This run uses the IHP SG13G2 PDK with a modified .lib file. The gates' delay, capacitance and power values were changed, so the results differ from those of the original IHP SG13G2. The other PDK files (.lef, .gds, wire RC) are unchanged.

<file path="src/rtl/wb_pkg.sv">
// rtl/wb_pkg.sv - shared defaults and commit-source state encoding for the write-back arbiter
package wb_pkg;

    localparam int DEF_DATA_W     = 9;
    localparam int DEF_ADDR_W     = 3;
    localparam int DEF_FIFO_DEPTH = 2;

    // Last commit source; drives the MemtoReg select
    typedef enum logic [1:0] {
        IDLE   = 2'd0,
        WB_ALU = 2'd1,
        WB_MEM = 2'd2
    } wb_state_e;

endpackage

</file>
<file path="src/rtl/wb_fifo.sv">
// rtl/wb_fifo.sv - small circular buffer holding ALU write-back requests
module wb_fifo #(
    parameter int WIDTH = 12,
    parameter int DEPTH = 2,
    parameter int CNT_W = $clog2(DEPTH + 1)
) (
    input  logic             clk,
    input  logic             reset,
    input  logic             push_i,
    input  logic             pop_i,
    input  logic [WIDTH-1:0] wdata_i,
    output logic [WIDTH-1:0] rdata_o,
    output logic [CNT_W-1:0] count_o,
    output logic             full_o,
    output logic             empty_o
);

    localparam int PTR_W = (DEPTH > 1) ? $clog2(DEPTH) : 1;

    logic [WIDTH-1:0] mem_q [DEPTH];
    logic [PTR_W-1:0] wr_ptr_q, wr_ptr_d;
    logic [PTR_W-1:0] rd_ptr_q, rd_ptr_d;
    logic [CNT_W-1:0] count_q, count_d;
    logic             do_push;
    logic             do_pop;

    assign full_o  = (count_q == CNT_W'(DEPTH));
    assign empty_o = (count_q == '0);
    assign count_o = count_q;
    assign rdata_o = mem_q[rd_ptr_q];

    // Overflow/underflow requests are ignored rather than corrupting state
    assign do_push = push_i && !full_o;
    assign do_pop  = pop_i && !empty_o;

    // Pointer advance wraps at DEPTH so non-power-of-two depths work
    always_comb begin
        wr_ptr_d = wr_ptr_q;
        rd_ptr_d = rd_ptr_q;
        count_d  = count_q;
        if (do_push) begin
            wr_ptr_d = (wr_ptr_q == PTR_W'(DEPTH - 1)) ? '0 : wr_ptr_q + 1'b1;
        end
        if (do_pop) begin
            rd_ptr_d = (rd_ptr_q == PTR_W'(DEPTH - 1)) ? '0 : rd_ptr_q + 1'b1;
        end
        if (do_push && !do_pop) begin
            count_d = count_q + 1'b1;
        end else if (do_pop && !do_push) begin
            count_d = count_q - 1'b1;
        end
    end

    // Pointer and occupancy registers; reset empties the buffer
    always_ff @(posedge clk) begin
        if (reset) begin
            wr_ptr_q <= '0;
            rd_ptr_q <= '0;
            count_q  <= '0;
        end else begin
            wr_ptr_q <= wr_ptr_d;
            rd_ptr_q <= rd_ptr_d;
            count_q  <= count_d;
        end
    end

    // Entry storage needs no reset; occupancy decides what is valid
    always_ff @(posedge clk) begin
        if (do_push) begin
            mem_q[wr_ptr_q] <= wdata_i;
        end
    end

endmodule

</file>
<file path="src/rtl/writeback_arbiter.sv">
// rtl/writeback_arbiter.sv - merges load responses and buffered ALU results into one register-file write port
module writeback_arbiter
    import wb_pkg::*;
#(
    parameter int DATA_W     = DEF_DATA_W,
    parameter int ADDR_W     = DEF_ADDR_W,
    parameter int FIFO_DEPTH = DEF_FIFO_DEPTH
) (
    input  logic              clk,
    input  logic              reset,
    input  logic              alu_valid,
    input  logic [DATA_W-1:0] alu_result,
    input  logic [ADDR_W-1:0] alu_dest,
    output logic              alu_ready,
    input  logic              mem_valid,
    input  logic [DATA_W-1:0] mem_data,
    input  logic [ADDR_W-1:0] mem_dest,
    output logic [DATA_W-1:0] result,
    output logic [DATA_W-1:0] DataMemOut,
    output logic              MemtoReg,
    output logic              RegWrite,
    output logic [ADDR_W-1:0] WriteReg
);

    localparam int ENT_W = ADDR_W + DATA_W;
    localparam int CNT_W = $clog2(FIFO_DEPTH + 1);

    wb_state_e         state_q, state_d;
    logic              reg_write_q, reg_write_d;
    logic              mem_to_reg_q, mem_to_reg_d;
    logic [ADDR_W-1:0] write_reg_q, write_reg_d;
    logic [DATA_W-1:0] result_q, result_d;
    logic [DATA_W-1:0] data_mem_out_q, data_mem_out_d;

    logic              alu_accept;
    logic              fifo_push;
    logic              fifo_pop;
    logic [ENT_W-1:0]  fifo_head;
    logic [CNT_W-1:0]  fifo_count;
    logic              fifo_full;
    logic              fifo_empty;
    logic [ADDR_W-1:0] head_dest;
    logic [DATA_W-1:0] head_data;

    // Ready uses the registered count only, so a pop this cycle does not free a slot until next cycle
    assign alu_ready  = (fifo_count < CNT_W'(FIFO_DEPTH));
    assign alu_accept = alu_valid && alu_ready;
    assign head_dest  = fifo_head[ENT_W-1:DATA_W];
    assign head_data  = fifo_head[DATA_W-1:0];

    wb_fifo #(
        .WIDTH (ENT_W),
        .DEPTH (FIFO_DEPTH),
        .CNT_W (CNT_W)
    ) u_fifo (
        .clk     (clk),
        .reset   (reset),
        .push_i  (fifo_push),
        .pop_i   (fifo_pop),
        .wdata_i ({alu_dest, alu_result}),
        .rdata_o (fifo_head),
        .count_o (fifo_count),
        .full_o  (fifo_full),
        .empty_o (fifo_empty)
    );

    // Commit selection: load response, then oldest buffered ALU result, then a direct ALU bypass
    always_comb begin
        state_d        = IDLE;
        reg_write_d    = 1'b0;
        mem_to_reg_d   = mem_to_reg_q;
        write_reg_d    = write_reg_q;
        result_d       = result_q;
        data_mem_out_d = data_mem_out_q;
        fifo_push      = 1'b0;
        fifo_pop       = 1'b0;
        if (mem_valid) begin
            state_d        = WB_MEM;
            mem_to_reg_d   = 1'b1;
            data_mem_out_d = mem_data;
            write_reg_d    = mem_dest;
            reg_write_d    = (mem_dest != '0);
            fifo_push      = alu_accept && !fifo_full;
        end else if (!fifo_empty) begin
            state_d      = WB_ALU;
            mem_to_reg_d = 1'b0;
            result_d     = head_data;
            write_reg_d  = head_dest;
            reg_write_d  = (head_dest != '0);
            fifo_pop     = 1'b1;
            fifo_push    = alu_accept && !fifo_full;
        end else if (alu_accept) begin
            state_d      = WB_ALU;
            mem_to_reg_d = 1'b0;
            result_d     = alu_result;
            write_reg_d  = alu_dest;
            reg_write_d  = (alu_dest != '0);
        end
    end

    // Commit-source state and registered write-back outputs
    always_ff @(posedge clk) begin
        if (reset) begin
            state_q        <= IDLE;
            reg_write_q    <= 1'b0;
            mem_to_reg_q   <= 1'b0;
            write_reg_q    <= '0;
            result_q       <= '0;
            data_mem_out_q <= '0;
        end else begin
            state_q        <= state_d;
            reg_write_q    <= reg_write_d;
            mem_to_reg_q   <= mem_to_reg_d;
            write_reg_q    <= write_reg_d;
            result_q       <= result_d;
            data_mem_out_q <= data_mem_out_d;
        end
    end

    // MemtoReg tracks state==WB_MEM on commits and simply holds through idle cycles
    assign MemtoReg   = mem_to_reg_q;
    assign RegWrite   = reg_write_q;
    assign WriteReg   = write_reg_q;
    assign result     = result_q;
    assign DataMemOut = data_mem_out_q;

endmodule
</file>
<file path="config.mk">
export PLATFORM = ihp-sg13g2
export DESIGN_NAME = writeback_arbiter
export DESIGN_NICKNAME = d
export VERILOG_FILES = /design/src/rtl/wb_pkg.sv /design/src/rtl/wb_fifo.sv /design/src/rtl/writeback_arbiter.sv
export SDC_FILE = /design/constraint.sdc
export NUM_CORES = 1
export LEC_CHECK = 0
export BUFFER_PORTS_ARGS = -buffer_cell sg13g2_buf_2
export CORE_MARGIN = 20
export CORE_UTILIZATION = 35
export DETAILED_ROUTE_END_ITERATION = 7
export LIB_FILES = /design/modified/sg13g2_stdcell_typ_1p20V_25C.lib
export PLACE_DENSITY = 0.62
export SYNTH_ARGS = -nofsm -noshare
export SYNTH_HDL_FRONTEND = slang
export SYNTH_HIERARCHICAL = 1
export SYNTH_SLANG_ARGS = --single-unit
</file>
<file path="constraint.sdc">
create_clock -name clk -period 2.39 [get_ports clk]
set_input_delay 0.5975 -clock clk [delete_from_list [all_inputs] [get_ports clk]]
set_output_delay 0.5975 -clock clk [all_outputs]
set_load 0.01 [all_outputs]
</file>
<file path="ihp-sg13g2_excerpts/config.mk">
# Excerpt of ihp-sg13g2/config.mk
# A value set with ?= is a default, which the design's own settings replace.
export DONT_USE_CELLS += \
sg13g2_lgcp_1 \
sg13g2_sighold \
sg13g2_slgcp_1 \
sg13g2_dfrbp_2
export MIN_ROUTING_LAYER    ?= Metal2
export MAX_ROUTING_LAYER    ?= Metal5
</file>
<file path="ihp-sg13g2_excerpts/tech.lef">
# Excerpt of ihp-sg13g2/lef/sg13g2_tech.lef
LAYER Metal1
  TYPE ROUTING ;
  DIRECTION HORIZONTAL ;
  PITCH 0.42 ;
  WIDTH 0.16 ;
END Metal1
LAYER Metal2
  TYPE ROUTING ;
  DIRECTION VERTICAL ;
  PITCH 0.48 ;
  WIDTH 0.20 ;
END Metal2
LAYER Metal3
  TYPE ROUTING ;
  DIRECTION HORIZONTAL ;
  PITCH 0.42 ;
  WIDTH 0.20 ;
END Metal3
LAYER Metal4
  TYPE ROUTING ;
  DIRECTION VERTICAL ;
  PITCH 0.48 ;
  WIDTH 0.20 ;
END Metal4
LAYER Metal5
  TYPE ROUTING ;
  DIRECTION HORIZONTAL ;
  PITCH 0.42 ;
  WIDTH 0.20 ;
END Metal5
# Excerpt of ihp-sg13g2/lef/sg13g2_stdcell.lef
SITE CoreSite
  CLASS CORE ;
  SIZE 0.48 BY 3.78 ;
END CoreSite
</file>
<file path="ihp-sg13g2_excerpts/setRC.tcl">
# Excerpt of ihp-sg13g2/setRC.tcl
# kohm/um and pF/um, for estimates until the routed wires are extracted.
set_layer_rc -layer Metal2 -resistance 2.53519E-03 -capacitance 1.69121E-04
set_layer_rc -layer Metal3 -resistance 1.54329E-03 -capacitance 1.82832E-04
set_layer_rc -layer Metal4 -resistance 6.31424E-04 -capacitance 1.66454E-04
set_layer_rc -layer Metal5 -resistance 6.84051E-04 -capacitance 8.57431E-05
set_wire_rc -signal -resistance 2.07259E-03 -capacitance 1.73072E-04
set_wire_rc -clock -resistance 2.48603E-03 -capacitance 1.44812E-04
</file>
<file path="ihp-sg13g2_excerpts/modified/cells.lib">
/* modified .lib: these are not the original PDK's values */
/* Excerpt of the modified library that the flow read. Cells: for some kinds of gate, the type with
   the most total area after synthesis of run 1. It also covers part of the worst setup path after
   synthesis of run 1. Some of that path's arcs have their delay table, with only the index points
   near the path's slews and loads. Of an arc's conditions, only those that set its delay on the
   path are kept. Further tables are examples, with their first few index points only. Everything
   else is left out. */
/* /design/modified/sg13g2_stdcell_typ_1p20V_25C.lib (modified) */
library (sg13g2_stdcell_typ_1p20V_25C) {
  delay_model : table_lookup;
  capacitive_load_unit (1,pf);
  leakage_power_unit : "1pW";
  time_unit : "1ns";
  voltage_unit : "1V";
  nom_voltage : 1.2;
  power_lut_template (POWER_7x7ds1) {
    variable_1 : input_transition_time;
    variable_2 : total_output_net_capacitance;
  }
  lu_table_template (TIMING_DELAY_7x7ds1) {
    variable_1 : input_net_transition;
    variable_2 : total_output_net_capacitance;
  }
  power_lut_template (passive_POWER_7x1ds1) {
    variable_1 : input_transition_time;
  }
  cell (sg13g2_a21oi_1) {
    area : 9.072;
    cell_leakage_power : 131.649;
    pin (Y) {
      direction : "output";
      function : "!((A1*A2)+B1)";
      timing () {
        related_pin : "A1";
        timing_sense : negative_unate;
        timing_type : combinational;
        cell_rise (TIMING_DELAY_7x7ds1) {
          index_1 ("0.0186, 0.0966, 0.174");
          index_2 ("0.001, 0.0234, 0.039");
          values ( \
            "0.0426883, 0.16262, 0.24455", \
            "0.0661095, 0.192157, 0.274473", \
            "0.0789303, 0.216991, 0.300355" \
          );
        }
      }
    }
    pin (A1) {
      direction : "input";
      capacitance : 0.00340573;
      rise_capacitance : 0.00337409;
      fall_capacitance : 0.00343737;
    }
    pin (A2) {
      direction : "input";
      capacitance : 0.00344592;
      rise_capacitance : 0.00349828;
      fall_capacitance : 0.00339357;
    }
    pin (B1) {
      direction : "input";
      capacitance : 0.00325247;
      rise_capacitance : 0.00333214;
      fall_capacitance : 0.0031728;
    }
  }
  cell (sg13g2_and2_1) {
    area : 9.072;
    cell_leakage_power : 134.858;
    pin (X) {
      direction : "output";
      function : "(A*B)";
      timing () {
        related_pin : "A";
        timing_sense : positive_unate;
        timing_type : combinational;
        cell_rise (TIMING_DELAY_7x7ds1) {
          index_1 ("0.0186, 0.0966, 0.174");
          index_2 ("0.001, 0.0234");
          values ( \
            "0.0828719, 0.168853", \
            "0.123109, 0.210306", \
            "0.149514, 0.237744" \
          );
        }
      }
    }
    pin (A) {
      direction : "input";
      capacitance : 0.00289852;
      rise_capacitance : 0.00290058;
      fall_capacitance : 0.00289644;
    }
    pin (B) {
      direction : "input";
      capacitance : 0.00289118;
      rise_capacitance : 0.00295203;
      fall_capacitance : 0.00283032;
    }
  }
  cell (sg13g2_buf_8) {
    area : 23.5872;
    cell_leakage_power : 561.079;
    pin (X) {
      direction : "output";
      function : "A";
      timing () {
        related_pin : "A";
        timing_sense : positive_unate;
        timing_type : combinational;
        cell_rise (TIMING_DELAY_7x7ds1) {
          index_1 ("0.0186, 0.0966, 0.174, 0.3294");
          index_2 ("0.001, 0.1872");
          values ( \
            "0.0743076, 0.171186", \
            "0.124592, 0.223034", \
            "0.157307, 0.25836", \
            "0.204613, 0.311602" \
          );
        }
      }
    }
    pin (A) {
      direction : "input";
      capacitance : 0.00899407;
      rise_capacitance : 0.00914429;
      fall_capacitance : 0.00884386;
    }
  }
  cell (sg13g2_dfrbpq_1) {
    area : 48.9888;
    cell_leakage_power : 653.46;
    pin (Q) {
      direction : "output";
      function : "IQ";
      timing () {
        related_pin : "CLK";
        timing_sense : non_unate;
        timing_type : rising_edge;
        cell_rise (TIMING_DELAY_7x7ds1) {
          index_1 ("0.0186, 0.0966");
          index_2 ("0.001, 0.0234");
          values ( \
            "0.137555, 0.194969", \
            "0.170617, 0.228538" \
          );
        }
      }
    }
    pin (CLK) {
      direction : "input";
      capacitance : 0.00326822;
      rise_capacitance : 0.00350383;
      fall_capacitance : 0.00299334;
      internal_power () {
        rise_power (passive_POWER_7x1ds1) {
          index_1 ("0.0186, 0.0966");
          values ( \
            "0.013698, 0.013219" \
          );
        }
      }
    }
    pin (D) {
      direction : "input";
      capacitance : 0.00167515;
      rise_capacitance : 0.00166325;
      fall_capacitance : 0.00168707;
    }
    pin (RESET_B) {
      direction : "input";
      capacitance : 0.00600226;
      rise_capacitance : 0.00601398;
      fall_capacitance : 0.00599249;
    }
    ff (IQ,IQN) {
      clear : "RESET_B'";
      clocked_on : "CLK";
      next_state : "D";
    }
  }
  cell (sg13g2_inv_1) {
    area : 5.4432;
    cell_leakage_power : 67.4134;
    pin (Y) {
      direction : "output";
      function : "!(A)";
      timing () {
        related_pin : "A";
        timing_sense : negative_unate;
        timing_type : combinational;
        cell_fall (TIMING_DELAY_7x7ds1) {
          index_1 ("0.174, 0.3294, 0.6408, 1.263");
          index_2 ("0.001, 0.0234");
          values ( \
            "0.0352848, 0.106326", \
            "0.0447777, 0.141988", \
            "0.0577964, 0.194664", \
            "0.074844, 0.267704" \
          );
        }
      }
    }
    pin (A) {
      direction : "input";
      capacitance : 0.00289612;
      rise_capacitance : 0.00294839;
      fall_capacitance : 0.00284387;
    }
  }
  cell (sg13g2_mux2_1) {
    area : 18.144;
    cell_leakage_power : 305.46;
    pin (X) {
      direction : "output";
      function : "(!S*A0)+(S*A1)";
      timing () {
        related_pin : "S";
        timing_sense : negative_unate;
        timing_type : combinational;
        when : "(A0 * !A1)";
        cell_fall (TIMING_DELAY_7x7ds1) {
          index_1 ("0.0186, 0.0966");
          index_2 ("0.001, 0.0234");
          values ( \
            "0.163556, 0.241527", \
            "0.202951, 0.280836" \
          );
        }
      }
      internal_power () {
        related_pin : "S";
        rise_power (POWER_7x7ds1) {
          index_1 ("0.0186, 0.0966");
          index_2 ("0.001, 0.0234");
          values ( \
            "0.00753372, 0.00784962", \
            "0.00745791, 0.00775779" \
          );
        }
      }
    }
    pin (A0) {
      direction : "input";
      capacitance : 0.00233566;
      rise_capacitance : 0.00237133;
      fall_capacitance : 0.00229999;
    }
    pin (A1) {
      direction : "input";
      capacitance : 0.00242307;
      rise_capacitance : 0.0024586;
      fall_capacitance : 0.00238755;
    }
    pin (S) {
      direction : "input";
      capacitance : 0.00424226;
      rise_capacitance : 0.00428114;
      fall_capacitance : 0.00420339;
    }
  }
  cell (sg13g2_nand2b_1) {
    area : 9.072;
    cell_leakage_power : 126.046;
    pin (Y) {
      direction : "output";
      function : "!(!A_N*B)";
      timing () {
        related_pin : "A_N";
        timing_sense : positive_unate;
        timing_type : combinational;
        cell_rise (TIMING_DELAY_7x7ds1) {
          index_1 ("0.0186, 0.0966, 0.174");
          index_2 ("0.001, 0.0234, 0.039");
          values ( \
            "0.0375047, 0.0846454, 0.11598", \
            "0.0615176, 0.109069, 0.140539", \
            "0.076662, 0.124649, 0.156069" \
          );
        }
      }
    }
    pin (A_N) {
      direction : "input";
      capacitance : 0.0019507;
      rise_capacitance : 0.00197673;
      fall_capacitance : 0.00192467;
    }
    pin (B) {
      direction : "input";
      capacitance : 0.00263207;
      rise_capacitance : 0.00273503;
      fall_capacitance : 0.00252912;
    }
  }
  cell (sg13g2_nor3_1) {
    area : 9.072;
    pin (Y) {
      direction : "output";
      function : "!(A+B+C)";
      timing () {
        related_pin : "C";
        timing_sense : negative_unate;
        timing_type : combinational;
        cell_rise (TIMING_DELAY_7x7ds1) {
          index_1 ("0.0186, 0.0966");
          index_2 ("0.001, 0.0234");
          values ( \
            "0.0709113, 0.330115", \
            "0.103107, 0.368063" \
          );
        }
      }
    }
    pin (A) {
      direction : "input";
      capacitance : 0.002469;
      rise_capacitance : 0.00243551;
      fall_capacitance : 0.00250249;
    }
    pin (B) {
      direction : "input";
      capacitance : 0.00247825;
      rise_capacitance : 0.00247037;
      fall_capacitance : 0.00248614;
    }
    pin (C) {
      direction : "input";
      capacitance : 0.00237698;
      rise_capacitance : 0.00244047;
      fall_capacitance : 0.0023135;
    }
  }
  cell (sg13g2_nor3_2) {
    area : 16.3296;
    cell_leakage_power : 107.712;
    pin (Y) {
      direction : "output";
      function : "!(A+B+C)";
      internal_power () {
        related_pin : "C";
        rise_power (POWER_7x7ds1) {
          index_1 ("0.0186, 0.0966, 0.174");
          index_2 ("0.001, 0.0468");
          values ( \
            "0.00516283, 0.00585427", \
            "0.00500502, 0.00545378", \
            "0.00524489, 0.00528946" \
          );
        }
      }
    }
    pin (A) {
      direction : "input";
      capacitance : 0.00472295;
      rise_capacitance : 0.00466901;
      fall_capacitance : 0.00477689;
    }
    pin (B) {
      direction : "input";
      capacitance : 0.00471648;
      rise_capacitance : 0.00471512;
      fall_capacitance : 0.00471782;
    }
    pin (C) {
      direction : "input";
      capacitance : 0.00456892;
      rise_capacitance : 0.00470938;
      fall_capacitance : 0.00442844;
    }
  }
  cell (sg13g2_o21ai_1) {
    area : 9.072;
    cell_leakage_power : 127.906;
    pin (Y) {
      direction : "output";
      function : "!((A1+A2)*B1)";
      timing () {
        related_pin : "A1";
        timing_sense : negative_unate;
        timing_type : combinational;
        cell_rise (TIMING_DELAY_7x7ds1) {
          index_1 ("0.0186, 0.0966");
          index_2 ("0.001, 0.0234");
          values ( \
            "0.0507995, 0.169957", \
            "0.0724647, 0.194584" \
          );
        }
      }
    }
    pin (A1) {
      direction : "input";
      capacitance : 0.003911;
      rise_capacitance : 0.00401845;
      fall_capacitance : 0.00380355;
    }
    pin (A2) {
      direction : "input";
      capacitance : 0.0038751;
      rise_capacitance : 0.00409195;
      fall_capacitance : 0.00365825;
    }
    pin (B1) {
      direction : "input";
      capacitance : 0.00372317;
      rise_capacitance : 0.00382756;
      fall_capacitance : 0.00361878;
    }
  }
  cell (sg13g2_or3_1) {
    area : 12.7008;
    cell_leakage_power : 89.0038;
    pin (X) {
      direction : "output";
      function : "(A+B+C)";
      timing () {
        related_pin : "A";
        timing_sense : positive_unate;
        timing_type : combinational;
        cell_rise (TIMING_DELAY_7x7ds1) {
          index_1 ("0.0186, 0.0966, 0.174");
          index_2 ("0.001, 0.0234");
          values ( \
            "0.0555185, 0.113689", \
            "0.0906801, 0.14919", \
            "0.114586, 0.174035" \
          );
        }
      }
    }
    pin (A) {
      direction : "input";
      capacitance : 0.00210133;
      rise_capacitance : 0.0021099;
      fall_capacitance : 0.00209276;
    }
    pin (B) {
      direction : "input";
      capacitance : 0.00204738;
      rise_capacitance : 0.00207715;
      fall_capacitance : 0.00201761;
    }
    pin (C) {
      direction : "input";
      capacitance : 0.00194649;
      rise_capacitance : 0.00202451;
      fall_capacitance : 0.00186849;
    }
  }
  cell (sg13g2_tiehi) {
    area : 7.2576;
    cell_leakage_power : 34.259;
    pin (L_HI) {
      direction : "output";
      function : "1";
    }
  }
  cell (sg13g2_xor2_1) {
    area : 14.5152;
    cell_leakage_power : 136.765;
    pin (X) {
      direction : "output";
      function : "(A^B)";
      timing () {
        related_pin : "A";
        timing_sense : non_unate;
        timing_type : combinational;
        cell_rise (TIMING_DELAY_7x7ds1) {
          index_1 ("0.0186, 0.0966, 0.174");
          index_2 ("0.001, 0.0234");
          values ( \
            "0.0428701, 0.139187", \
            "0.0637579, 0.16335", \
            "0.0765405, 0.18369" \
          );
        }
      }
    }
    pin (A) {
      direction : "input";
      capacitance : 0.00666451;
      rise_capacitance : 0.00674383;
      fall_capacitance : 0.00658518;
    }
    pin (B) {
      direction : "input";
      capacitance : 0.00595731;
      rise_capacitance : 0.00605145;
      fall_capacitance : 0.00586316;
    }
  }
}
</file>
(results with the modified .lib)
# Word-level counts from Yosys, hierarchy flattened
# Memory sizes are Yosys's and may differ from the RTL's. A register that Yosys moved wholly into a read port is not among the register bits.
# Index checks and enable logic that the tools add are counted.
[word_totals]
ff_bits = 27
mem_bits_rw = 24
n_memories = 1
[mem_list]
columns = ["name", "words", "width", "read_ports", "rd_ports_with_merged_regs", "wr", "line_no", "text"]
rows = [
  ["u_fifo.mem_q", 2, 12, 1, 1, 1, "wb_fifo.sv:20", "logic [WIDTH-1:0] mem_q [DEPTH];"],
]
[op_classes]
bitwise_logic = 1
reduce_logical = 16
order_cmp = 1
n_eq_ne = 3
addsub = 4
mux = 23
[op_table]
columns = ["op", "n"]
rows = [
  ["9-bit two-way mux", 2],
  ["1-bit two-way mux", 16],
  ["3-bit two-way mux", 3],
  ["3-bit nonzero test", 3],
  ["1-bit logical AND", 6],
  ["1-bit logical NOT", 4],
  ["2-bit two-way mux", 2],
  ["3-bit != test, second input constant", 1],
  ["1-bit adder, second input constant", 2],
  ["2-bit by 1-bit adder with 2-bit output, second input constant", 1],
  ["2-bit == test, second input constant", 1],
  ["2-bit logical NOT", 1],
  ["2-bit less-than comparator, second input constant", 1],
  ["2-bit != test, second input constant", 1],
  ["2-bit AND reduction", 1],
  ["2-bit nonzero test", 1],
  ["2-bit by 1-bit subtractor with 2-bit output, second input constant", 1],
  ["1-bit NOT", 1],
]

# Depth between registers and ports, before layout
# Gate-level depths: netlist of run 1.
[depth]
depth_word = 10
ltp_mapped = 8

# Hierarchy
# The synthesis of run 1 kept the hierarchy.
[by_module_without_submodules]
columns = ["mod", "n_inst", "cells_per_inst", "area_per_inst_um2"]
rows = [
  ["wb_fifo", 1, 93, 2376.9],
  ["writeback_arbiter", 1, 131, 2280.7],
]

# Worst setup path after synthesis of run 1
# No wires, ideal clock.
[synth_path]
path_type = "input to register"
start = "in mem_valid"
end = "mem u_fifo.mem_q[0][10]"
cell_stages = 7
path_slack_ns = 0.574
t_arrival_ns = 1.707
n_path_buf = 2
required_ns = 2.281
cell_sequence = "buf_8 > nor2_1 > nor3_1 > inv_1 > nor3_2 > buf_8 > mux2_1"
[synth_between]
elab_chain_cells = 4
[synth_lines]
columns = ["item", "line_no", "text"]
rows = [
  ["start: declaration", "writeback_arbiter.sv:15", "input logic mem_valid,"],
  ["1-bit two-way mux", "writeback_arbiter.sv:77", "if (mem_valid) begin"],
  ["via fifo_push", "writeback_arbiter.sv:36", "logic fifo_push;"],
  ["1-bit logical AND", "wb_fifo.sv:33", "assign do_push = push_i && !full_o;"],
  ["1-bit two-way mux", "wb_fifo.sv:69", "if (do_push) begin"],
  ["1-bit two-way mux (not written as such)", "wb_fifo.sv:70", "mem_q[wr_ptr_q] <= wdata_i;"],
  ["end: declaration", "wb_fifo.sv:20", ""],
]
# The timed path passes the listed nets, and every way through them passes these cells.

# Worst setup path in the final report of run 1
[layout_path]
start = "reg u_fifo.count_q[0], in the netlist u_fifo/count_o[0]"
end = "mem u_fifo.mem_q[0][8]"
[layout_between]
elab_cells_between_ends = 11
cone_classes = "order compare (1); eq/ne (1); mux (4); reduce/logical (5)"
[layout_lines]
columns = ["item", "line_no", "text"]
rows = [
  ["start: declaration", "wb_fifo.sv:23", "logic [CNT_W-1:0] count_q, count_d;"],
  ["start signal: assignment", "wb_fifo.sv:63", "count_q <= count_d;"],
  ["2-bit logical NOT", "wb_fifo.sv:28", "assign empty_o = (count_q == '0);"],
  ["via fifo_empty", "writeback_arbiter.sv:41", "logic fifo_empty;"],
  ["1-bit two-way mux", "writeback_arbiter.sv:84", "end else if (!fifo_empty) begin"],
  ["1-bit two-way mux", "writeback_arbiter.sv:77", ""],
  ["via fifo_push", "writeback_arbiter.sv:36", ""],
  ["1-bit logical AND", "wb_fifo.sv:33", ""],
  ["1-bit two-way mux", "wb_fifo.sv:69", ""],
  ["1-bit two-way mux (not written as such)", "wb_fifo.sv:70", ""],
]
# The timed path passes the listed nets, and every way through them passes these cells.

# Use of the excerpt's cells after synthesis of run 1
[synth_cell_usage]
columns = ["cell", "n", "area_um2"]
rows = [
  ["dfrbpq_1", 52, 2547.4],
  ["mux2_1", 45, 816.5],
  ["nor3_2", 11, 179.6],
  ["a21oi_1", 17, 154.2],
  ["nand2b_1", 13, 117.9],
  ["buf_8", 3, 70.8],
  ["nor3_1", 6, 54.4],
  ["o21ai_1", 5, 45.4],
  ["inv_1", 6, 32.7],
  ["and2_1", 2, 18.1],
  ["tiehi", 2, 14.5],
  ["xor2_1", 1, 14.5],
  ["or3_1", 1, 12.7],
  ["other types (16)", 60, 578.8],
  ["all cells", 224, 4657.6],
]

# Worst setup path after synthesis of run 1, arc by arc
# No wires, ideal clock.
[synth_path_start]
path_type = "input to register"
input_arrival_ns = 0.5975
[synth_path_arcs]
columns = ["cell", "pins", "edge_in_out", "input_slew_ns", "load_cap_pF", "arc_delay_ns", "out_arrival_ns"]
rows = [
  ["buf_8", "A->X", "rise->rise", 0.0000, 0.0361, 0.0805, 0.6780],
  ["nor2_1", "A->Y", "rise->fall", 0.0406, 0.0056, 0.0572, 0.7352],
  ["nor3_1", "C->Y", "fall->rise", 0.0417, 0.0216, 0.3199, 1.0551],
  ["inv_1", "A->Y", "rise->fall", 0.3892, 0.0085, 0.0825, 1.1376],
  ["nor3_2", "B->Y", "fall->rise", 0.0640, 0.0177, 0.1994, 1.3370],
  ["buf_8", "A->X", "rise->rise", 0.1908, 0.0428, 0.1852, 1.5222],
  ["mux2_1", "S->X", "rise->fall", 0.0557, 0.0017, 0.1847, 1.7069],
]
[synth_capture]
t_arrival_ns = 1.7069
required_ns = 2.2810
path_slack_ns = 0.5741

(results with the modified .lib)
==> impl_metrics.json, run 1 <==
{
  "status": "completed",
  "path_class": "flip-flop to flip-flop",
  "multi_input_area_mm2": 0.001914,
  "pwr_density_cell_mw_per_mm2": 466.2,
  "drtPass1Iterations": 4,
  "cts.sinks": 52,
  "ys_warn_count": 4,
  "fin_crit_sh_pct": 68.72,
  "stdcell_area_mm2": 0.005674,
  "place_congestion": 0.5198,
  "synth_area_leaders": "dfrbpq_1, mux2_1, nor3_2",
  "setup_viol_count_final": 0,
  "root_buffer": "buf_4",
  "ant_nets": 0,
  "power.share.clock_pct": 15.4,
  "rsz0062_at_grt": "no",
  "postCtsHoldBufs": 0,
  "syn_inst": 224,
  "cts_tree": "done",
  "period_needed_ns": 1.642,
  "dp.cells": 334,
  "switchingPower_mw": 0.4304,
  "max_cap_violations": 0,
  "numCtsBuffers": 9,
  "sw_frac_of_total_pct": 16.27,
  "antenna_found_initial": 0,
  "p_leak_nw": 300.2,
  "fanout_violations": 0,
  "seq_power_share_pct": 70.6,
  "dpl_cell_area_mm2": 0.005485,
  "slew_violations": 0,
  "grt_max_degree": 9,
  "yosysTopAreaCellShare_pct": 54.69,
  "p_comb_share_pct": 14.0,
  "yosys.cell_types.count": 29,
  "core_area_mm2": 0.01258,
  "synth_area_mm2": 0.004658,
  "final_core_util_pct": 45.12,
  "vdd_drop_max_uv": 3729,
  "drt-vias-per-instance": 5.092,
  "max_freq_mhz": 608.9,
  "mostFrequentLayoutCells": "dfrbpq_1, tiehi, buf_2, mux2_1, nor2_1",
  "p_total_mw": 2.645,
  "wl_mm": 7.870,
  "dieHeight_um": 155.4,
  "die_w_um": 155.4,
  "place_hpwl_mm": 6.293,
  "final.setup.tns_ns": 0,
  "crit_arrival_ns": 1.87,
  "pre_cts_ws_ns": 0.4145,
  "required_ns": 2.62,
  "intPower_mw": 2.214,
  "finClkSkew_ns": 0.005484,
  "path_clk_slew_ns": 0.07,
  "tightest_slew_ns": 0.3438,
  "synth_area_leader_cell": "dfrbpq_1",
  "cp_max_fo": 7,
  "setup_ws_ns": 0.7476,
  "slew_headroom_pct": 86.29,
  "n_antenna_cell": 0,
  "area_growth_pct": 21.82,
  "grt_pass1_wl_mm": 12.27,
  "finalNetCount": 373,
  "ios": 52,
  "postCtsSetupBuffers": 0,
  "drt_iter0_drc": 42,
  "wl_per_cell_um": 22.68,
  "end_kind": "flip-flop",
  "vias": 1767,
  "port_buffers": 51,
  "drive_gt1_share_pct": 25.65,
  "synth-seq-area-share_pct": 54.69,
  "syn_area_per_cell_um2": 20.79,
  "grt_pass1_vias": 1936,
  "dieArea_mm2": 0.02414,
  "drc": 0,
  "grt_usage_pct": 4.636,
  "critPathLaunchType": "flip-flop",
  "taps": 0,
  "grt_overflow_total": 0,
  "stdcell_count": 347,
  "holdCritPathClass": "flip-flop to flip-flop",
  "start_util_pct": 37.04,
  "cts_resized": 0,
  "num-fill-cells": 775,
  "rows": 29,
  "cts.path.max_buffers": 2,
  "h-tree-depth": 3,
  "regArea_mm2": 0.002547,
  "ys_ff_latch": 52,
  "clk_latency_ns": 0.33,
  "hold-worst-slack_ns": 0.2695,
  "hold_viol_final": 0
}
cells in the mapped netlist:
| master | number |
|---|---|
| a21o_1 | 2 |
| a21oi_1 | 17 |
| a21oi_2 | 1 |
| a221oi_1 | 3 |
| and2_1 | 2 |
| buf_1 | 4 |
| buf_2 | 1 |
| buf_4 | 2 |
| buf_8 | 3 |
| dfrbpq_1 | 52 |
| inv_1 | 6 |
| inv_4 | 1 |
| mux2_1 | 45 |
| mux2_2 | 2 |
| nand2_1 | 10 |
| nand2b_1 | 13 |
| nand2b_2 | 2 |
| nand3_1 | 2 |
| nand3b_1 | 2 |
| nor2_1 | 20 |
| nor2_2 | 6 |
| nor2b_1 | 1 |
| nor2b_2 | 1 |
| nor3_1 | 6 |
| nor3_2 | 11 |
| o21ai_1 | 5 |
| or3_1 | 1 |
| tiehi | 2 |
| xor2_1 | 1 |
cells by family (layout without fill, tap and decap cells):
| group | count (synthesis) | after routing | synth area share, % |
|---|---|---|---|
| and+or+nand+nor | 77 | 77 | 16.32 |
| DFF | 52 | 52 | 54.69 |
| muxes | 47 | 47 | 18.39 |
| AOI/OAI and AO/OA | 28 | 28 | 6.077 |
| buffers and inverters | 17 | 90 | 3.896 |
| other | 2 | 52 | 0.3116 |
| xor gates and xnor gates | 1 | 1 | 0.3116 |
registers in the layout, summed over array words and instances, names as in the netlist, named ones only:
name,cells
RegWrite,1
result,9
DataMemOut,9
u_fifo/mem_q,24
u_fifo/wr_ptr_q,1
u_fifo/rd_ptr_q,1
MemtoReg,1
u_fifo/count_o,2
WriteReg,3
layer usage:
layer	up-vias	wire, um	share of wire [%]	global-route usage, %
Metal5	-	0	0	0
Metal4	0	107	1.4	0
Metal3	14	3794	48	7.752
Metal2	749	3968	50	11.19
Metal1	1004	-	-	-
power groups by stage:
stage	Combinational [mW]	Clock (mW)	Sequential, mW
4_1_cts	0.376	0.422	1.87
3_5_place_dp	0.372	0	1.90
3_3_place_gp	0.366	0	1.90
5_1_grt	0.412	0.453	1.88
2_1_floorplan	0.283	0	1.88
6_report	0.371	0.408	1.87
final cells by class:
type                       count  share of cell area (%)
sequential                    52                   44.90
multi-input combinational    153                   33.74
timing repair buffer          70                   10.62
tie                           52                   6.652
clock buffer                  13                   3.326
inverter                       7                  0.7675
critical path: stages (launching register included):
cell and delay, ns:
dfrbpq_1 0.23, nor2_1 0.12, inv_1 0.08, nor2_1 0.07, nor3_1 0.19, inv_1 0.07
nor3_2 0.24, buf_1 0.30, mux2_1 0.25
path summary, 6_finish.rpt:
| kind | to | startpoint | slack (ns) | depth (start not counted) |
|---|---|---|---|---|
| max | u_fifo/mem_q[0][8] | u_fifo/count_o[0] | 0.75 | 8 |
| min | DataMemOut[1] | DataMemOut[1] | 0.27 | 2 |
| max reg2reg | u_fifo/mem_q[0][8] | u_fifo/count_o[0] | 0.75 | 8 |
| min reg2reg | DataMemOut[1] | DataMemOut[1] | 0.27 | 2 |
Power figures use the tool's default switching activity.
==> run 2, diff against run 1 <==
--- a/config.mk
+++ b/config.mk
@@ -10,7 +10,7 @@
 export CORE_UTILIZATION = 35
 export DETAILED_ROUTE_END_ITERATION = 7
 export LIB_FILES = /design/modified/sg13g2_stdcell_typ_1p20V_25C.lib
-export PLACE_DENSITY = 0.62
+export PLACE_DENSITY = 0.64
 export SYNTH_ARGS = -nofsm -noshare
 export SYNTH_HDL_FRONTEND = slang
 export SYNTH_HIERARCHICAL = 1
==> constraint.sdc (replaced) <==
create_clock -name clk -period 1.5 [get_ports clk]
set_input_delay 0.375 -clock clk [delete_from_list [all_inputs] [get_ports clk]]
set_output_delay 0.375 -clock clk [all_outputs]
set_load 0.01 [all_outputs]
(results with the modified .lib)
==> run 2 against run 1 <==
  * Clock power grew 61%
  * Flip-flop and latch count is the same
  * First-iteration DRC count grew 57%
  * Critical path depth is the same
  * Hold slack lost 0.064 ns
  * Non-clock buffer count grew 3
  * Setup slack lost 0.63 ns
  * Via count grew 2.7%
  * Highest routed layer unchanged
==> impl_metrics.json, run 2 (synthesis results as in run 1) <==
{
  "status": "completed",
  "cts.path.max_buffers": 2,
  "wl_mm": 8.163,
  "start_util_pct": 37.04,
  "hold_viol_final": 0,
  "holdCritPathClass": "input port to flip-flop",
  "fanout_violations": 0,
  "tightest_slew_ns": 0.3465,
  "finClkSkew_ns": 0.006401,
  "rsz0062_at_grt": "no",
  "crit-reg2reg-launch": "u_fifo/count_o[1]",
  "mostFrequentLayoutCell": "buf_2",
  "h-tree-depth": 3,
  "postCtsHoldBufs": 0,
  "wl_per_cell_um": 23.32,
  "required_ns": 1.73,
  "path_clk_slew_ns": 0.07,
  "slew_headroom_pct": 86.18,
  "largest_reg_flops": 24,
  "rows": 29,
  "num-fill-cells": 777,
  "p_leak_nw": 297.7,
  "grt_max_degree": 9,
  "area_growth_pct": 23.45,
  "grt_pass1_wl_mm": 12.88,
  "n_antenna_cell": 0,
  "setup_viol_count_final": 0,
  "ios": 52,
  "dieHeight_um": 155.4,
  "fin_crit_sh_pct": 91.98,
  "regArea_mm2": 0.002547,
  "max_freq_mhz": 724.8,
  "critPathLaunchType": "flip-flop",
  "min-delay-start": "mem_data[2]",
  "place_congestion": 0.5221,
  "drc": 0,
  "cts_resized": 0,
  "place_hpwl_mm": 6.469,
  "drt_iter0_drc": 66,
  "path_class": "flip-flop to flip-flop",
  "die_w_um": 155.4,
  "vias": 1814,
  "slew_violations": 0,
  "setup_ws_ns": 0.1203,
  "grt_overflow_total": 0,
  "ant_nets": 0,
  "drtPass1Iterations": 4,
  "mostFrequentLayoutCells": "buf_2, dfrbpq_1, tiehi, mux2_1, nor2_1",
  "grt_pass1_vias": 1958,
  "max_cap_violations": 0,
  "period_needed_ns": 1.380,
  "grt_usage_pct": 4.853,
  "numCtsBuffers": 9,
  "antenna_found_initial": 0,
  "multi_input_area_mm2": 0.001921,
  "taps": 0,
  "port_buffers": 51,
  "finalNetCount": 376,
  "cts.sinks": 52,
  "vdd_drop_max_uv": 5983,
  "startpoint": "u_fifo/count_o[1]",
  "clk_latency_ns": 0.34,
  "drive_gt1_share_pct": 27.71,
  "cts_tree": "done",
  "cp_max_fo": 6,
  "root_buffer": "buf_4",
  "core_area_mm2": 0.01258,
  "final.setup.tns_ns": 0,
  "postCtsSetupBuffers": 0,
  "pre_cts_ws_ns": 0.03508,
  "end_kind": "flip-flop",
  "drt-vias-per-instance": 5.183,
  "dieArea_mm2": 0.02414,
  "top_register": "u_fifo/mem_q",
  "pwr_density_cell_mw_per_mm2": 737.8,
  "crit_arrival_ns": 1.61
}
run 2: worst max-delay path, stage by stage (launching register included):
cell,delay (ns)
dfrbpq_1,0.23
nor2_1,0.09
inv_1,0.07
nor2_1,0.08
nor3_2,0.13
inv_1,0.06
nor3_2,0.13
buf_1,0.25
mux2_1,0.25
run 2: worst paths after layout:
| path | to | slack (ns) | cells after the start |
|---|---|---|---|
| min reg2reg | DataMemOut[8] | 0.27 | 2 |
| max reg2reg | u_fifo/mem_q[0][10] | 0.12 | 8 |
| min | DataMemOut[2] | 0.21 | 3 |
| max | u_fifo/mem_q[0][10] | 0.12 | 8 |
run 2: final cells by class:
cell class / count / share of cell area, %
Tie cell: 52 / 6.564
Sequential cell: 52 / 44.30
Timing Repair Buffer: 73 / 11.68
Clock buffer: 13 / 3.282
Inverter: 7 / 0.7573
Multi-Input combinational cell: 153 / 33.42
run 2: layer usage:
layer	routed length (um)	up-vias	global-route usage [%]	part of all wire, %
Metal1	-	1010	-	-
Metal2	4159	784	11.57	51
Metal3	3937	20	8.219	48
Metal4	66	0	0	0.81
Metal5	0	-	0	0
run 2: per-stage QoR:
step | utilization, % | power, mW | instance area, um^2 | hold slack [ns] | cells
6_report | 45.72 | 4.242 | 5750 | 0.2057 | 350
2_1_floorplan | - | 3.449 | 5028 | 0.2614 | 274
5_1_grt | 45.72 | 4.404 | 5750 | 0.1756 | 350
3_5_place_dp | 44.22 | 3.642 | 5561 | 0.2551 | 337
3_3_place_gp | 44.22 | 3.629 | 5561 | 0.2478 | 337
4_1_cts | 45.72 | 4.281 | 5750 | 0.1885 | 350
run 2: power breakdown:
group          internal (mW)  total, mW  switching (mW)
Sequential              2.87       2.98           0.105
Clock                  0.322      0.655           0.333
Combinational          0.351      0.612           0.262
==> run 3, diff against run 2 <==
--- a/config.mk
+++ b/config.mk
@@ -10,7 +10,7 @@
 export CORE_UTILIZATION = 35
 export DETAILED_ROUTE_END_ITERATION = 7
 export LIB_FILES = /design/modified/sg13g2_stdcell_typ_1p20V_25C.lib
-export PLACE_DENSITY = 0.64
+export PLACE_DENSITY = 0.62
 export SYNTH_ARGS = -nofsm -noshare
 export SYNTH_HDL_FRONTEND = slang
 export SYNTH_HIERARCHICAL = 1
==> constraint.sdc (replaced) <==
create_clock -name clk -period 1.6 [get_ports clk]
set_input_delay 0.4 -clock clk [delete_from_list [all_inputs] [get_ports clk]]
set_output_delay 0.4 -clock clk [all_outputs]
set_load 0.01 [all_outputs]
(results with the modified .lib)
==> run 3 against run 2 <==
  * Power down 6.2%
  * Clock power shrank 5.0%
  * Global-route usage is essentially flat
  * Largest cell class unchanged
  * Critical path type unchanged
  * Combinational power is 7.0% lower
  * Critical endpoint is now u_fifo/mem_q[0][6]
  * Final area down 0.35%
  * Register-to-register slack better by 0.07 ns
  * Largest power group unchanged
  * Sequential power fell by 6%
  * Highest routed layer unchanged
  * Utilization is 0.16 points lower
  * Via count is 1.9% lower
==> impl_metrics.json, run 3 (synthesis results as in run 1) <==
{
  "slew_headroom_pct": 86.09,
  "drtPass1Iterations": 4,
  "grt_usage_pct": 4.857,
  "cts_resized": 0,
  "postCtsSetupBuffers": 0,
  "routed-wl-metal4_um": 10,
  "status": "completed",
  "setup_ws_ns": 0.1904,
  "wl_metal2_mm": 4.061,
  "drc": 0,
  "route.metal3.wl_mm": 4.114,
  "die_w_um": 155.4,
  "max_freq_mhz": 709.4,
  "finalNetCount": 376,
  "final.setup.tns_ns": 0,
  "area_growth_pct": 23.02,
  "regArea_mm2": 0.002547,
  "crit_arrival_ns": 1.65,
  "grt_pass1_wl_mm": 12.86,
  "clk_latency_ns": 0.34,
  "finClkSkew_ns": 0.009807,
  "num-fill-cells": 755,
  "hold_viol_final": 0,
  "port_buffers": 51,
  "drt-vias-per-instance": 5.086,
  "r2r-end": "u_fifo/mem_q[0][6]",
  "place_hpwl_mm": 6.528,
  "max_cap_violations": 0,
  "postCtsHoldBufs": 0,
  "min_path_cells": 3,
  "final_core_util_pct": 45.56,
  "required_ns": 1.84,
  "grt_pass1_vias": 2039,
  "top_register": "u_fifo/mem_q",
  "taps": 0,
  "mostFrequentLayoutCell": "buf_2",
  "start_util_pct": 37.04,
  "wl_per_cell_um": 23.39,
  "place_congestion": 0.5154,
  "pwr_density_cell_mw_per_mm2": 694.2,
  "antenna_found_initial": 0,
  "wl_mm": 8.186,
  "rows": 29,
  "setup_viol_count_final": 0,
  "grt_overflow_total": 0,
  "drive_gt1_share_pct": 27.43,
  "cts.path.max_buffers": 2,
  "reg2reg_slack_ns": 0.19,
  "cts_tree": "done",
  "reg2reg_depth": 8,
  "vias": 1780,
  "min-delay-start": "mem_data[5]",
  "path_clk_slew_ns": 0.08,
  "slew_violations": 0,
  "cp_max_fo": 8,
  "vdd_drop_max_uv": 6815,
  "fanout_violations": 0,
  "ios": 52,
  "pre_cts_ws_ns": 0.04890,
  "core_area_mm2": 0.01258,
  "period_needed_ns": 1.410,
  "dieArea_mm2": 0.02414,
  "mostFrequentLayoutCells": "buf_2, dfrbpq_1, tiehi, mux2_1, nor2_1",
  "tightest_slew_ns": 0.3488,
  "dieHeight_um": 155.4,
  "cts.sinks": 52,
  "fin_crit_sh_pct": 88.10,
  "numCtsBuffers": 9,
  "p_leak_nw": 300.4,
  "hold_end": "DataMemOut[5]",
  "crit-reg2reg-launch": "u_fifo/count_o[0]",
  "p_total_mw": 3.978,
  "largest_reg_flops": 24,
  "critPathLaunchType": "flip-flop",
  "holdCritPathClass": "input port to flip-flop",
  "h-tree-depth": 3,
  "path_class": "flip-flop to flip-flop",
  "grt_max_degree": 9,
  "ant_nets": 0,
  "rsz0062_at_grt": "no",
  "end_kind": "flip-flop",
  "root_buffer": "buf_4",
  "multi_input_area_mm2": 0.001921,
  "n_antenna_cell": 0,
  "drt_iter0_drc": 47
}
-- run 3: cell types whose count changed in the layout (fill, tap and decap cells not counted) --
| cell | before | now |
|---|---|---|
| buf_2 | 56 | 55 |
| buf_4 | 14 | 16 |
| buf_8 | 2 | 0 |
| buf_1 | 14 | 15 |
-- run 3: final cells by class --
cell class                 instances  area share (%)
clock buffer                      13           3.293
inverter                           7          0.7600
multi-input combinational        153           33.53
sequential                        52           44.46
tie                               52           6.586
timing repair buffer              73           11.37
-- run 3: routing by layer --
layer / global-route usage (%) / share of wire [%]
Metal5: 0 / 0
Metal4: 0 / 0.12
Metal3: 8.686 / 50
Metal2: 10.98 / 50
-- run 3: metrics by stage --
stage / cell area (um^2) / std cells / hold WS [ns]
6_report: 5730 / 350 / 0.2255
5_1_grt: 5730 / 350 / 0.2026
4_1_cts: 5730 / 350 / 0.2141
3_5_place_dp: 5541 / 337 / 0.2556
3_3_place_gp: 5541 / 337 / 0.2503
2_1_floorplan: 5028 / 274 / 0.2614
-- run 3: worst max-delay path by stage --
| stage | startpoint | end | slack [ns] | depth (start not counted) |
|---|---|---|---|---|
| floorplan | mem_valid | u_fifo/mem_q[0][10] | 0.13 | 7 |
| finish | u_fifo/count_o[0] | u_fifo/mem_q[0][6] | 0.19 | 8 |
| global route | u_fifo/count_o[0] | u_fifo/mem_q[0][7] | 0.09 | 8 |
| CTS | u_fifo/count_o[0] | u_fifo/mem_q[0][7] | 0.19 | 8 |
| global placement | alu_valid | u_fifo/mem_q[0][10] | 0.13 | 7 |
| detailed placement | alu_valid | u_fifo/mem_q[0][7] | 0.05 | 7 |
-- run 3: where the power goes --
group          switching (mW)  internal [mW]
Sequential             0.0970           2.69
Combinational           0.246          0.323
Clock                   0.320          0.302
Total                   0.663           3.31
-- run 3: worst max-delay path, stage by stage (launching register included) --
cell and delay, ns:
dfrbpq_1 0.23, nor2_1 0.08, inv_1 0.07, nor2_1 0.07, nor3_2 0.13, inv_1 0.06, nor3_2 0.16, buf_2 0.26
mux2_1 0.24
